This run uses the ASAP7 PDK with modified .lib files. The gates' delay, capacitance and power values were changed, so the results differ from those of the original ASAP7. The other PDK files (.lef, .gds, wire RC) are unchanged.

`src/rtl/mem_port_arbiter.sv`:
```
// mem_port_arbiter: round-robin two-client arbiter for a dual-port memory; per-client request/grant/read-return ports (*_i[c]), memory-side EN/addr/data lines, RAW stall on same-address write/read
module mem_port_arbiter #(
  parameter int ADDR_W = 6,
  parameter int DATA_W = 16,
  parameter int RD_LAT = 1
) (
  input  logic                   clk,
  input  logic                   rst,
  input  logic [1:0]             EN_wr_i,
  input  logic [1:0][ADDR_W-1:0] wr_addr_i,
  input  logic [1:0][DATA_W-1:0] wr_val_i,
  output logic [1:0]             RDY_wr_i,
  input  logic [1:0]             EN_rd_i,
  input  logic [1:0][ADDR_W-1:0] rd_addr_i,
  output logic [1:0]             RDY_rd_i,
  output logic [1:0]             VALID_rd_i,
  output logic [1:0][DATA_W-1:0] rd_data_i,
  output logic                   EN_writeMem,
  output logic [ADDR_W-1:0]      writeMem_addr,
  output logic [DATA_W-1:0]      writeMem_val,
  output logic                   EN_readMem,
  output logic [ADDR_W-1:0]      readMem_addr,
  input  logic [DATA_W-1:0]      readMem_val
);
  logic wr_prio_q, wr_prio_d, rd_prio_q, rd_prio_d;
  logic wr_sel, rd_sel, wr_go, rd_req, rd_go, raw;
  logic [RD_LAT-1:0] tag_v_q, tag_o_q;
  always_comb begin
    wr_sel = &EN_wr_i ? wr_prio_q : EN_wr_i[1];
    rd_sel = &EN_rd_i ? rd_prio_q : EN_rd_i[1];
    wr_go = ~rst & |EN_wr_i;
    rd_req = ~rst & |EN_rd_i;
    raw = wr_go & rd_req & (rd_addr_i[rd_sel] == wr_addr_i[wr_sel]);
    rd_go = rd_req & ~raw;
    wr_prio_d = wr_go ? ~wr_sel : wr_prio_q;
    rd_prio_d = rd_go ? ~rd_sel : rd_prio_q;
    RDY_wr_i = wr_go ? 2'b01 << wr_sel : 2'b00;
    RDY_rd_i = rd_go ? 2'b01 << rd_sel : 2'b00;
    EN_writeMem = wr_go;
    writeMem_addr = wr_go ? wr_addr_i[wr_sel] : '0;
    writeMem_val = wr_go ? wr_val_i[wr_sel] : '0;
    EN_readMem = rd_go;
    readMem_addr = rd_go ? rd_addr_i[rd_sel] : '0;
    VALID_rd_i = ~rst & tag_v_q[RD_LAT-1] ? 2'b01 << tag_o_q[RD_LAT-1] : 2'b00;
    rd_data_i[0] = VALID_rd_i[0] ? readMem_val : '0;
    rd_data_i[1] = VALID_rd_i[1] ? readMem_val : '0;
  end
  always_ff @(posedge clk) begin
    if (rst) begin
      wr_prio_q <= 1'b0;
      rd_prio_q <= 1'b0;
      tag_v_q <= '0;
      tag_o_q <= '0;
    end else begin
      wr_prio_q <= wr_prio_d;
      rd_prio_q <= rd_prio_d;
      tag_v_q[0] <= rd_go;
      tag_o_q[0] <= rd_sel;
      for (int k = 1; k < RD_LAT; k++) begin
        tag_v_q[k] <= tag_v_q[k-1];
        tag_o_q[k] <= tag_o_q[k-1];
      end
    end
  end
endmodule

```
`config.mk`:
```
export PLATFORM = asap7
export DESIGN_NAME = mem_port_arbiter
export DESIGN_NICKNAME = d
export VERILOG_FILES = /design/src/rtl/mem_port_arbiter.sv
export SDC_FILE = /design/constraint.sdc
export NUM_CORES = 1
export LEC_CHECK = 0
export ABC_AREA = 1
export BC_NLDM_LIB_FILES = /design/modified/asap7sc7p5t_AO_RVT_FF_nldm_211120.lib /design/modified/asap7sc7p5t_INVBUF_RVT_FF_nldm_220122.lib /design/modified/asap7sc7p5t_OA_RVT_FF_nldm_211120.lib /design/modified/asap7sc7p5t_SIMPLE_RVT_FF_nldm_211120.lib /design/modified/asap7sc7p5t_SEQ_RVT_FF_nldm_220123.lib
export BUFFER_PORTS_ARGS = -buffer_cell BUFx2_ASAP7_75t_R
export CAP_MARGIN = 20
export CORE_ASPECT_RATIO = 0.9
export CORE_MARGIN = 1.2
export CORE_UTILIZATION = 40
export CORNER = BC
export CTS_BUF_LIST = BUFx16f_ASAP7_75t_R
export CTS_CLUSTER_DIAMETER = 20
export DETAILED_ROUTE_END_ITERATION = 10
export HOLD_SLACK_MARGIN = 3.0
export PLACE_DENSITY = 0.89
export RECOVER_POWER = 25
export SETUP_SLACK_MARGIN = 30.0
export SKIP_LAST_GASP = 1
export SLEW_MARGIN = 5
export SYNTH_ARGS = -nofsm -noshare
export SYNTH_HDL_FRONTEND = slang
export SYNTH_SLANG_ARGS = --single-unit
```
`constraint.sdc`:
```
# times in ps, capacitances in fF
create_clock -name clk -period 590 [get_ports clk]
set_clock_uncertainty 20 [all_clocks]
set_input_delay 59 -clock clk [delete_from_list [all_inputs] [get_ports clk]]
set_output_delay 59 -clock clk [all_outputs]
set_load 5 [all_outputs]
```
`asap7_excerpts/config.mk`:
```
# From asap7/config.mk (excerpt)
# The design's config.mk overrides what is set with ?=.
export DONT_USE_CELLS          = *x1p*_ASAP7* *xp*_ASAP7*
export DONT_USE_CELLS          += SDF* ICG*
export MIN_ROUTING_LAYER       ?= M2
export MIN_CLK_ROUTING_LAYER   ?= M4
export MAX_ROUTING_LAYER       ?= M7
```
`asap7_excerpts/tech.lef`:
```
# From asap7/lef/asap7_tech_1x_201209.lef (excerpt)
LAYER M2
  TYPE ROUTING ;
  DIRECTION HORIZONTAL ;
  WIDTH 0.018 ;
  PITCH 0.045 0.036 ;
END M2
LAYER M3
  TYPE ROUTING ;
  DIRECTION VERTICAL ;
  PITCH 0.036 ;
  WIDTH 0.018 ;
END M3
LAYER M4
  TYPE ROUTING ;
  DIRECTION HORIZONTAL ;
  PITCH 0.048 ;
  WIDTH 0.024 ;
END M4
LAYER M5
  TYPE ROUTING ;
  DIRECTION VERTICAL ;
  PITCH 0.048 ;
  WIDTH 0.024 ;
END M5
LAYER M6
  TYPE ROUTING ;
  DIRECTION HORIZONTAL ;
  PITCH 0.064 ;
  WIDTH 0.032 ;
END M6
LAYER M7
  TYPE ROUTING ;
  DIRECTION VERTICAL ;
  PITCH 0.064 ;
  WIDTH 0.032 ;
  TYPE ROUTING ;
  DIRECTION VERTICAL ;
END M7
# From asap7/lef/asap7sc7p5t_28_R_1x_220121a.lef (excerpt)
SITE asap7sc7p5t
  CLASS CORE ;
  SIZE 0.054 BY 0.270 ;
END asap7sc7p5t
```
`asap7_excerpts/setRC.tcl`:
```
# From asap7/setRC.tcl (excerpt)
# kohm/um and fF/um, for estimates until the routed wires are extracted.
set_layer_rc -layer M2 -resistance 4.62311E-02 -capacitance 1.84542E-01
set_layer_rc -layer M3 -resistance 3.63251E-02 -capacitance 1.53955E-01
set_layer_rc -layer M4 -resistance 2.03083E-02 -capacitance 1.89434E-01
set_layer_rc -layer M5 -resistance 1.93005E-02 -capacitance 1.71593E-01
set_layer_rc -layer M6 -resistance 1.18619E-02 -capacitance 1.76146E-01
set_layer_rc -layer M7 -resistance 1.25311E-02 -capacitance 1.47030E-01
set_wire_rc -signal -resistance 3.23151E-02 -capacitance 1.73323E-01
set_wire_rc -clock -resistance 5.13971E-02 -capacitance 1.44549E-01
```
`asap7_excerpts/modified/cells.lib`:
```
/* Modified .lib (not the original ASAP7 values) */
/* An excerpt, not the whole library; the values are the modified ones that the flow read. It holds,
   for a selection of cell families, the type with the most total area after synthesis. It also
   covers part of the worst setup path after synthesis. Delay tables are given for some arcs of that
   path, cut to the rows and columns near its slews and loads. Further tables are examples, with
   their first few index points only. All files have the units and conditions of the first.
   Everything else is left out. */
/* /design/modified/asap7sc7p5t_AO_RVT_FF_nldm_211120.lib (modified) */
library (asap7sc7p5t_AO_RVT_FF_nldm_211120) {
  delay_model : table_lookup;
  capacitive_load_unit (1,ff);
  leakage_power_unit : "1pW";
  time_unit : "1ps";
  voltage_unit : "1V";
  input_threshold_pct_fall : 50;
  input_threshold_pct_rise : 50;
  nom_voltage : 0.77;
  output_threshold_pct_fall : 50;
  output_threshold_pct_rise : 50;
  slew_lower_threshold_pct_fall : 10;
  slew_lower_threshold_pct_rise : 10;
  slew_upper_threshold_pct_fall : 90;
  slew_upper_threshold_pct_rise : 90;
  lu_table_template (delay_template_7x7_x1) {
    variable_1 : input_net_transition;
    variable_2 : total_output_net_capacitance;
  }
  power_lut_template (power_template_7x7_x1) {
    variable_1 : input_transition_time;
    variable_2 : total_output_net_capacitance;
  }
  cell (AO21x1_ASAP7_75t_R) {
    area : 0.08748;
    leakage_power () {
      value : 114.001;
    }
    pin (Y) {
      direction : output;
      function : "(A1 * A2) + (B)";
      internal_power () {
        related_pin : "B";
        when : "(!A1 * !A2)";
        rise_power (power_template_7x7_x1) {
          index_1 ("5, 10");
          index_2 ("0.72, 1.44");
          values ( \
            "0.105879, 0.11086", \
            "0.100795, 0.104893" \
          );
        }
      }
    }
    pin (A1) {
      direction : input;
      capacitance : 0.595208;
      rise_capacitance : 0.595208;
      fall_capacitance : 0.587133;
    }
    pin (A2) {
      direction : input;
      capacitance : 0.608806;
      rise_capacitance : 0.608806;
      fall_capacitance : 0.608641;
    }
    pin (B) {
      direction : input;
      capacitance : 0.609084;
      rise_capacitance : 0.601745;
      fall_capacitance : 0.609084;
    }
  }
  cell (AO21x2_ASAP7_75t_R) {
    area : 0.10206;
    pin (Y) {
      direction : output;
      function : "(A1 * A2) + (B)";
      timing () {
        related_pin : "A1";
        timing_sense : positive_unate;
        timing_type : combinational;
        cell_fall (delay_template_7x7_x1) {
          index_1 ("20, 40, 80");
          index_2 ("1.44, 2.88, 5.76");
          values ( \
            "42.5609, 47.2773, 55.2117", \
            "52.5703, 57.48, 65.5465", \
            "66.5761, 71.6651, 80.0056" \
          );
        }
      }
    }
    pin (A1) {
      direction : input;
      capacitance : 0.59485;
      rise_capacitance : 0.59485;
      fall_capacitance : 0.588391;
    }
    pin (A2) {
      direction : input;
      capacitance : 0.610136;
      rise_capacitance : 0.610063;
      fall_capacitance : 0.610136;
    }
    pin (B) {
      direction : input;
      capacitance : 0.610379;
      rise_capacitance : 0.603471;
      fall_capacitance : 0.610379;
    }
  }
}
/* /design/modified/asap7sc7p5t_INVBUF_RVT_FF_nldm_220122.lib (modified) */
library (asap7sc7p5t_INVBUF_RVT_FF_nldm_211120) {
  lu_table_template (delay_template_7x7_x1) {
    variable_1 : input_net_transition;
    variable_2 : total_output_net_capacitance;
  }
  cell (BUFx2_ASAP7_75t_R) {
    area : 0.0729;
    leakage_power () {
      value : 89.588;
    }
    pin (Y) {
      direction : output;
      function : "A";
    }
    pin (A) {
      direction : input;
      capacitance : 0.8194;
      rise_capacitance : 0.8194;
      fall_capacitance : 0.818923;
    }
  }
  cell (BUFx6f_ASAP7_75t_R) {
    area : 0.1458;
    pin (Y) {
      direction : output;
      function : "A";
      timing () {
        related_pin : "A";
        timing_sense : positive_unate;
        timing_type : combinational;
        cell_fall (delay_template_7x7_x1) {
          index_1 ("10, 20, 40");
          index_2 ("5.76, 11.52");
          values ( \
            "21.7269, 25.7303", \
            "26.2228, 30.1528", \
            "32.7555, 36.8677" \
          );
        }
      }
    }
    pin (A) {
      direction : input;
      capacitance : 1.89309;
      rise_capacitance : 1.89309;
      fall_capacitance : 1.88806;
    }
  }
  cell (INVx1_ASAP7_75t_R) {
    area : 0.04374;
    leakage_power () {
      value : 36.5301;
    }
    pin (Y) {
      direction : output;
      function : "!A";
    }
    pin (A) {
      direction : input;
      capacitance : 0.998225;
      rise_capacitance : 0.99817;
      fall_capacitance : 0.998225;
    }
  }
  cell (INVx4_ASAP7_75t_R) {
    area : 0.08748;
    pin (Y) {
      direction : output;
      function : "!A";
      timing () {
        related_pin : "A";
        timing_sense : negative_unate;
        timing_type : combinational;
        cell_fall (delay_template_7x7_x1) {
          index_1 ("40, 80, 160");
          index_2 ("5.76, 11.52");
          values ( \
            "14.8863, 21.6558", \
            "18.7842, 27.7432", \
            "23.3576, 35.2746" \
          );
        }
      }
    }
    pin (A) {
      direction : input;
      capacitance : 3.78622;
      rise_capacitance : 3.78622;
      fall_capacitance : 3.78083;
    }
  }
}
/* /design/modified/asap7sc7p5t_OA_RVT_FF_nldm_211120.lib (modified) */
library (asap7sc7p5t_OA_RVT_FF_nldm_211120) {
  lu_table_template (delay_template_7x7_x1) {
    variable_1 : input_net_transition;
    variable_2 : total_output_net_capacitance;
  }
  power_lut_template (power_template_7x7_x1) {
    variable_1 : input_transition_time;
    variable_2 : total_output_net_capacitance;
  }
  cell (OAI21x1_ASAP7_75t_R) {
    area : 0.11664;
    leakage_power () {
      value : 108.974;
    }
    pin (Y) {
      direction : output;
      function : "(!A1 * !A2) + (!B)";
      timing () {
        related_pin : "A1";
        timing_sense : negative_unate;
        timing_type : combinational;
        cell_rise (delay_template_7x7_x1) {
          index_1 ("10, 20");
          index_2 ("5.76, 11.52, 23.04");
          values ( \
            "30.4296, 50.7358, 90.9819", \
            "34.9608, 55.0402, 95.1208" \
          );
        }
      }
      internal_power () {
        related_pin : "B";
        when : "(!A1 * A2)";
        rise_power (power_template_7x7_x1) {
          index_1 ("5, 10, 20");
          index_2 ("0.72, 1.44, 2.88");
          values ( \
            "0.55593, 0.56668, 0.581631", \
            "0.543052, 0.549538, 0.563244", \
            "0.543206, 0.548128, 0.553257" \
          );
        }
      }
    }
    pin (A1) {
      direction : input;
      capacitance : 1.37552;
      rise_capacitance : 1.37552;
      fall_capacitance : 1.35966;
    }
    pin (A2) {
      direction : input;
      capacitance : 1.1976;
      rise_capacitance : 1.19615;
      fall_capacitance : 1.1976;
    }
    pin (B) {
      direction : input;
      capacitance : 1.53057;
      rise_capacitance : 1.52988;
      fall_capacitance : 1.53057;
    }
  }
}
/* /design/modified/asap7sc7p5t_SIMPLE_RVT_FF_nldm_211120.lib (modified) */
library (asap7sc7p5t_SIMPLE_RVT_FF_nldm_250407) {
  lu_table_template (delay_template_7x7) {
    variable_1 : input_net_transition;
    variable_2 : total_output_net_capacitance;
  }
  power_lut_template (power_template_7x7) {
    variable_1 : input_transition_time;
    variable_2 : total_output_net_capacitance;
  }
  cell (AND2x2_ASAP7_75t_R) {
    area : 0.08748;
    cell_leakage_power : 130.687;
    leakage_power () {
      value : 130.687;
    }
    pin (Y) {
      direction : output;
      function : "(A * B)";
      timing () {
        related_pin : "A";
        timing_sense : positive_unate;
        timing_type : combinational;
        cell_fall (delay_template_7x7) {
          index_1 ("20, 40");
          index_2 ("1.44, 2.88, 5.76");
          values ( \
            "36.4609, 40.6145, 47.6873", \
            "46.1501, 50.487, 57.7138" \
          );
        }
      }
      internal_power () {
        related_pin : "B";
        rise_power (power_template_7x7) {
          index_1 ("5, 10");
          index_2 ("1.44, 2.88, 5.76");
          values ( \
            "0.808464, 0.835461, 0.861447", \
            "0.796239, 0.819837, 0.848452" \
          );
        }
      }
    }
    pin (A) {
      direction : input;
      capacitance : 0.786083;
      rise_capacitance : 0.786083;
      fall_capacitance : 0.770388;
    }
    pin (B) {
      direction : input;
      capacitance : 0.802045;
      rise_capacitance : 0.800833;
      fall_capacitance : 0.802045;
    }
  }
  cell (NAND2x1_ASAP7_75t_R) {
    area : 0.08748;
    cell_leakage_power : 60.6089;
    leakage_power () {
      value : 60.6089;
    }
    pin (Y) {
      direction : output;
      function : "(!A) + (!B)";
      timing () {
        related_pin : "A";
        timing_sense : negative_unate;
        timing_type : combinational;
        cell_rise (delay_template_7x7) {
          index_1 ("5, 10");
          index_2 ("0.72, 1.44");
          values ( \
            "15.0446, 18.929", \
            "18.2243, 22.1319" \
          );
        }
      }
    }
    pin (A) {
      direction : input;
      capacitance : 1.21925;
      rise_capacitance : 1.21925;
      fall_capacitance : 1.1812;
    }
    pin (B) {
      direction : input;
      capacitance : 1.22102;
      rise_capacitance : 1.2192;
      fall_capacitance : 1.22102;
    }
  }
  cell (NOR2x1_ASAP7_75t_R) {
    area : 0.08748;
    cell_leakage_power : 43.1205;
    leakage_power () {
      value : 43.1205;
    }
    pin (Y) {
      direction : output;
      function : "(!A * !B)";
      timing () {
        related_pin : "A";
        timing_sense : negative_unate;
        timing_type : combinational;
        cell_rise (delay_template_7x7) {
          index_1 ("5, 10, 20");
          index_2 ("0.72, 1.44");
          values ( \
            "13.1797, 16.8492", \
            "15.5471, 19.3336", \
            "18.597, 23.1116" \
          );
        }
      }
    }
    pin (A) {
      direction : input;
      capacitance : 1.11123;
      rise_capacitance : 1.07381;
      fall_capacitance : 1.11123;
    }
    pin (B) {
      direction : input;
      capacitance : 1.12627;
      rise_capacitance : 1.12627;
      fall_capacitance : 1.12427;
    }
  }
  cell (OR2x2_ASAP7_75t_R) {
    area : 0.08748;
    cell_leakage_power : 90.7792;
    leakage_power () {
      value : 90.7792;
    }
    pin (Y) {
      direction : output;
      function : "(A) + (B)";
    }
    pin (A) {
      direction : input;
      capacitance : 0.717649;
      rise_capacitance : 0.701889;
      fall_capacitance : 0.717649;
    }
    pin (B) {
      direction : input;
      capacitance : 0.715053;
      rise_capacitance : 0.715053;
      fall_capacitance : 0.714339;
    }
  }
  cell (OR3x1_ASAP7_75t_R) {
    area : 0.08748;
    pin (Y) {
      direction : output;
      function : "(A) + (B) + (C)";
      timing () {
        related_pin : "A";
        timing_sense : positive_unate;
        timing_type : combinational;
        cell_fall (delay_template_7x7) {
          index_1 ("5, 10");
          index_2 ("0.72, 1.44, 2.88");
          values ( \
            "26.0987, 29.8171, 35.9841", \
            "27.8844, 31.5888, 37.7653" \
          );
        }
      }
    }
    pin (A) {
      direction : input;
      capacitance : 0.817119;
      rise_capacitance : 0.817119;
      fall_capacitance : 0.815584;
    }
    pin (B) {
      direction : input;
      capacitance : 0.766484;
      rise_capacitance : 0.751825;
      fall_capacitance : 0.766484;
    }
    pin (C) {
      direction : input;
      capacitance : 0.807835;
      rise_capacitance : 0.791454;
      fall_capacitance : 0.807835;
    }
  }
  cell (XOR2x2_ASAP7_75t_R) {
    area : 0.16038;
    cell_leakage_power : 129.33;
    leakage_power () {
      value : 129.33;
    }
    pin (Y) {
      direction : output;
      function : "(A * !B) + (!A * B)";
      timing () {
        related_pin : "B";
        timing_sense : non_unate;
        timing_type : combinational;
        cell_fall (delay_template_7x7) {
          index_1 ("20, 40");
          index_2 ("1.44, 2.88");
          values ( \
            "24.9682, 27.8505", \
            "29.3608, 32.3083" \
          );
        }
      }
    }
    pin (A) {
      direction : input;
      capacitance : 0.955993;
      rise_capacitance : 0.88197;
      fall_capacitance : 0.955993;
    }
    pin (B) {
      direction : input;
      capacitance : 1.03847;
      rise_capacitance : 1.03847;
      fall_capacitance : 1.03219;
    }
  }
}
/* /design/modified/asap7sc7p5t_SEQ_RVT_FF_nldm_220123.lib (modified) */
library (asap7sc7p5t_SEQ_RVT_FF_nldm_220123) {
  lu_table_template (delay_template_7x7) {
    variable_1 : input_net_transition;
    variable_2 : total_output_net_capacitance;
  }
  cell (DFFHQNx1_ASAP7_75t_R) {
    area : 0.2916;
    leakage_power () {
      value : 119.051;
    }
    pin (QN) {
      direction : output;
      function : "IQN";
      timing () {
        related_pin : "CLK";
        timing_sense : non_unate;
        timing_type : rising_edge;
        cell_fall (delay_template_7x7) {
          index_1 ("5, 10");
          index_2 ("0.72, 1.44, 2.88");
          values ( \
            "54.7757, 60.8413, 70.6613", \
            "57.3682, 63.4391, 73.2615" \
          );
        }
      }
    }
    pin (CLK) {
      direction : input;
      capacitance : 0.678613;
      rise_capacitance : 0.672684;
      fall_capacitance : 0.678613;
    }
    pin (D) {
      direction : input;
      capacitance : 0.807755;
      rise_capacitance : 0.807755;
      fall_capacitance : 0.805033;
    }
    ff (IQN,IQNN) {
      clocked_on : "CLK";
      next_state : "!D";
    }
  }
}
```
(results with the modified .lib)
---- Word level (Yosys, flattened, before mapping) ----
Cells that the tools add are included.
cells by class
  bitwise gates (word level) .............. 10
  $lt $le $gt $ge ......................... 2
  shifts and indexed selects .............. 3
  reduce and logical (&&, ||, !) cells .... 4
  equality and inequality tests ........... 1
  multiplexer cells ....................... 16
operators with widths
  kind                                                         number
  2-to-1 mux 16 bit                                            5
  2-to-1 mux 6 bit                                             6
  AND 1 bit                                                    6
  equality test 6 bit                                          1
  2-to-1 mux 2 bit                                             3
  left shift 1 x 1 -> 2 bit (first input constant)             3
  less-than comparator 1 x 2 -> 1 bit (second input constant)  2
  NOT 1 bit                                                    4
  AND reduction 2 bit                                          2
  OR reduction 2 bit                                           2
  2-to-1 mux 1 bit                                             2
word-level totals
  register bits ........................... 4
  bits of input ports ..................... 78
  logic and storage cells ................. 40

---- Logic depth before layout (Yosys ltp) ----
  depth after elaboration ................. 9
  gate-level depth with buffers ........... 11
  gate-level depth less buffers ........... 10

---- Least setup slack after synthesis ----
OpenSTA, ideal clock, no wires.
  path kind ............................... register to output
  start ................................... reg wr_prio_q
  end ..................................... out RDY_rd_i[0]
  data required time ...................... 511.0 ps
  setup slack ............................. 127.3 ps
  cell stages (with the launch flop) ...... 10
  data arrival time ....................... 383.7 ps
  cell sequence ........................... DFFHQNx1 > AO21x2 > BUFx6f > BUFx6f > OAI21x1 > XOR2x2 > OR3x1 > OAI21x1 > INVx4 > AND2x2
on the way
  longest elaborated chain between the ends .. 8
RTL lines
  item                                                  RTL line  text
  from (decl)                                           25        logic wr_prio_q, wr_prio_d, rd_prio_q, rd_prio_d;
  from (signal assigned)                                55        wr_prio_q <= wr_prio_d;
  2-to-1 mux 1 bit                                      29        wr_sel = &EN_wr_i ? wr_prio_q : EN_wr_i[1];
  2-to-1 mux 6 bit (implied by the code) (2 in series)  33        raw = wr_go & rd_req & (rd_addr_i[rd_sel] == wr_addr_i[wr_sel]);
  equality test 6 bit                                   33
  AND 1 bit                                             33
  NOT 1 bit                                             34        rd_go = rd_req & ~raw;
  AND 1 bit                                             34
  via EN_readMem                                        21        output logic EN_readMem,
  2-to-1 mux 2 bit                                      38        RDY_rd_i = rd_go ? 2'b01 << rd_sel : 2'b00;
  to (decl)                                             15        output logic [1:0] RDY_rd_i,
The timed path passes the listed nets, and every way through them passes these cells. The select of a mux whose other input is x is not followed.

---- Worst setup path in the final report ----
  start ................................... in EN_wr_i[1]
  end ..................................... out RDY_rd_i[0]
on the way
  longest elaborated chain between the ends .. 9
  elaborated cells between the ends (all ways) .. 12
RTL lines
  item                                                  RTL line  text
  from (decl)                                           9         input logic [1:0] EN_wr_i,
  AND reduction 2 bit                                   29
  2-to-1 mux 1 bit                                      29
  2-to-1 mux 6 bit (implied by the code) (2 in series)  33
  equality test 6 bit                                   33
  AND 1 bit *                                           33
  NOT 1 bit *                                           34
  AND 1 bit *                                           34
  2-to-1 mux 2 bit *                                    38
Every way passes the cells marked *; elsewhere a longest branch is shown, timed or not. The select of a mux whose other input is x is not followed.

---- Use of the excerpt's cells after synthesis ----
cells by type
  library cell     number  total area (um2)
  AND2x2           36      3.149
  OAI21x1          27      3.149
  AO21x1           18      1.575
  INVx1            27      1.181
  DFFHQNx1         4       1.166
  NOR2x1           11      0.962
  XOR2x2           6       0.962
  OR2x2            6       0.525
  BUFx2            7       0.510
  BUFx6f           2       0.292
  INVx4            2       0.175
  AO21x2           1       0.102
  NAND2x1          1       0.087
  OR3x1            1       0.087
  other types (6)  24      2.726
  all cells        173     16.650

---- Worst setup path after synthesis, arc by arc ----
OpenSTA, ideal clock, no wires.
launch
  path kind ............................... register to output
  clock arrival at the launching flip-flop .. 0.0 ps
arcs
  library cell  arc        edge in and out  slew at the input (ps)  output load (fF)  cell delay (ps)
  DFFHQNx1      CLK to QN  rise to fall     0.0                     2.47              65.3
  AO21x2        A1 to Y    fall to fall     38.5                    1.89              53.3
  BUFx6f        A to Y     fall to fall     19.4                    7.88              27.4
  BUFx6f        A to Y     fall to fall     15.1                    7.25              25.0
  OAI21x1       A2 to Y    fall to rise     14.1                    1.75              17.1
  XOR2x2        B to Y     rise to fall     23.4                    0.82              24.5
  OR3x1         A to Y     fall to fall     8.3                     1.36              30.6
  OAI21x1       A1 to Y    fall to rise     17.3                    13.86             62.1
  INVx4         A to Y     rise to fall     117.2                   8.04              25.0
  AND2x2        A to Y     fall to fall     35.4                    5.00              53.5
end of the path
  data arrival time ....................... 383.7 ps
  data required time ...................... 511.0 ps
  setup slack ............................. 127.3 ps

(results with the modified .lib)
==> impl_metrics.toml <==
[critical_path]
end_kind = "primary output"
crit_chain = "BUFx2 > INVx4 > AO21x1 > OAI21x1 > XOR2x2 > NOR2x1 > NAND2x1 > OAI21x1 > INVx4 > AND2x2 > BUFx2"
r2r_end = "rd_prio_q"
cp_max_fo = 18
crit_arrival_ps = 471
start_kind = "input port"
crit_type = "in2out"
rr_startpoint = "wr_prio_q"
r2r_cells = 9
cpPeakStageDelay_ps = 79
rrSetupSlack_ps = 160
crit_required_ps = 511
crit_slowest_cell = "AO21x1"

[place]
place_congestion = 0.5784
io_buffer_count = 145
place_hpwl_um = 537.9

[power_and_ir_drop]
p_per_area_nw_per_um2 = 6383
peakVddDrop_mv = 4.021
p_leak_nw = 20.25

[global_routing]
grtUsagem4 = 0.05993
grt_max_degree = 19
m3_usage = 0.1560
grt_pass1_vias = 2003
use_m2 = 0.1977
grt_use_total = 0.09182
busiest_layer = "M2"
grt_pass1_wl_um = 923
overflow = 0

[die]
coreArea_um2 = 40.10
die_width_um = 9.200
die_y_um = 8.520
core.rowCount = 22
initial_core_util = 0.4153
dieArea_um2 = 78.38
ios = 146

[synthesis]
synth-seq-cells = 4
ys_warn_count = 1
synth_cells = 173
syn_area_um2 = 16.65
synth_nets = 251
syn_avg_cell_area_um2 = 0.09624
synth_cell_type_count = 20
synth_seq_area_share = 0.07005

[clocking]
postCtsHoldBufs = 0
numCtsBuffers = 3
tritoncts = "done"
clkTransAtPathRegs_ps = 7
root_buffer = "BUFx16f"
htreeDepth = 1
clock_sinks = 4
cts.path.max_buffers = 2
post-cts-setup-buffers = 0
clkLatencyLatePin_ps = 41

[timing]
setup_tns_ps = 0
rsz0062_at_grt = "false"
relSlewSlack = 0.4375
finalCritPeriodShare = 0.9316
setup_viol = 0
worstMarginPinSlew_ps = 180.0
period_minus_slack_ps = 549.7
finalHoldViolations = 0
slew_violations = 0
fmax_mhz = 1819

[cells_and_area]
synthToLayoutAreaGrowth_pct = 72.07
regArea_um2 = 1.166
fillers = 234
multi_input_area_um2 = 13.18
antennaDiodeCount = 0
utilization = 0.7145
nNetsFinal = 392
drive_above_1_share = 0.7083

[route]
drc = 0
wirelength_um = 598
via_per_inst = 5.646
drtIter0Drc = 10
avgRoutedWirePerCell_um = 1.680
drtAntennaViolNets = 0
drtPass1Iterations = 2
dr_total_vias = 2010

[job]
max_cap_violations = 0

[hold_path]
hold_depth = 2
holdPathEnd = "tag_o_q"
min_from = "rst"
hold_path.class = "in2reg"

[status]
status = "finished, final reports clean"
where the power goes:
group / switching [W] / internal (W) / total (W)
Combinational: 0.0000433 / 0.0000458 / 0.0000891
Sequential: 0.000000598 / 0.0000142 / 0.0000147
Clock: 0.0000110 / 0.0000680 / 0.0000790
Total: 0.0000549 / 0.000128 / 0.000183
cells in the final DEF, fill, tap and decap left out:
cell type,instances
OA211x2,16
INVx4,2
DFFHQNx1,4
AO21x2,1
AND2x2,36
OR2x2,6
NOR2x2,3
OR3x1,1
NOR2x1,11
BUFx16f,3
XOR2x2,6
OA21x2,1
INVx2,1
BUFx2,146
AND3x1,2
NAND2x1,1
AO21x1,18
INVx1,27
OAI21x1,27
registers in the layout, indices dropped and copies added, names as in the netlist:
register and flops:
tag_v_q 1, tag_o_q 1, rd_prio_q 1, wr_prio_q 1
synthesized netlist by cell type (all sizes together):
master	n	area, um^2
INV	30	1.414
NAND2	1	0.08748
OR2	6	0.5249
DFFHQN	4	1.166
OAI21	27	3.149
AND2	36	3.149
OA211	16	1.866
AO21	19	1.677
NOR2	14	1.400
XOR2	6	0.9623
OR3	1	0.08748
BUF	10	0.8894
OA21	1	0.1021
AND3	2	0.1750
through the flow:
step                      std cells  instance area (um^2)  worst slack, ps  total power (W)  hold slack (ps)
after CTS                       356                 28.68            57.88        0.0001836            25.15
after detailed placement        353                 27.70            45.04        0.0001045            70.59
after global routing            356                 28.65            22.42        0.0001876            25.91
after floorplan                 173                 16.65            127.3       0.00007265            35.87
final                           356                 28.65            40.35        0.0001829            25.83
after global placement          353                 27.70            53.08        0.0001040            70.01
cell type report:
cell class              count  share of cell area
flip-flops and latches      4             0.04071
multi-input cells         129              0.4601
repair buffers            146              0.3715
inverters                  30             0.04936
well taps                  44             0.04478
clock buffers               3             0.03359
worst max-delay path by stage:
stage / slack, ps / cells past startpoint / end / start
after CTS: 58 / 9 / RDY_rd_i[0] / rd_prio_q
after global placement: 53 / 11 / RDY_rd_i[0] / EN_rd_i[1]
after detailed placement: 45 / 11 / RDY_rd_i[0] / EN_rd_i[1]
after floorplan: 127 / 9 / RDY_rd_i[0] / wr_prio_q
final: 40 / 11 / RDY_rd_i[0] / EN_wr_i[1]
after global routing: 22 / 11 / RDY_rd_i[0] / EN_wr_i[1]
kinds of logic after synthesis:
family,after synthesis,share of synthesized area
AO/OA/AOI/OAI,63,0.4081
XOR/XNOR,6,0.05779
buffers and inverters,40,0.1384
flip-flops,4,0.07005
AND/OR/NAND/NOR,60,0.3257
critical path: cells and delay by family:
kind	cells	cell delay, ps
XOR/XNOR	1	29
AO/OA/AOI/OAI	3	180
buffers and inverters	4	119
AND/OR/NAND/NOR	3	75
what timing repair did:
action,CTS,global route
hold endpoints to repair,0,0
gates resized for setup,1,0
endpoints found under the setup margin,1,0
per-layer routing:
layer / share of wire / vias up / wire (um)
M7: 0 / - / 0
M6: 0 / 0 / 0
M5: 0.075 / 0 / 45
M4: 0.20 / 46 / 118
M3: 0.36 / 184 / 216
M2: 0.36 / 941 / 218
M1: - / 839 / -
Note: power is estimated with default switching activity, not from simulation.
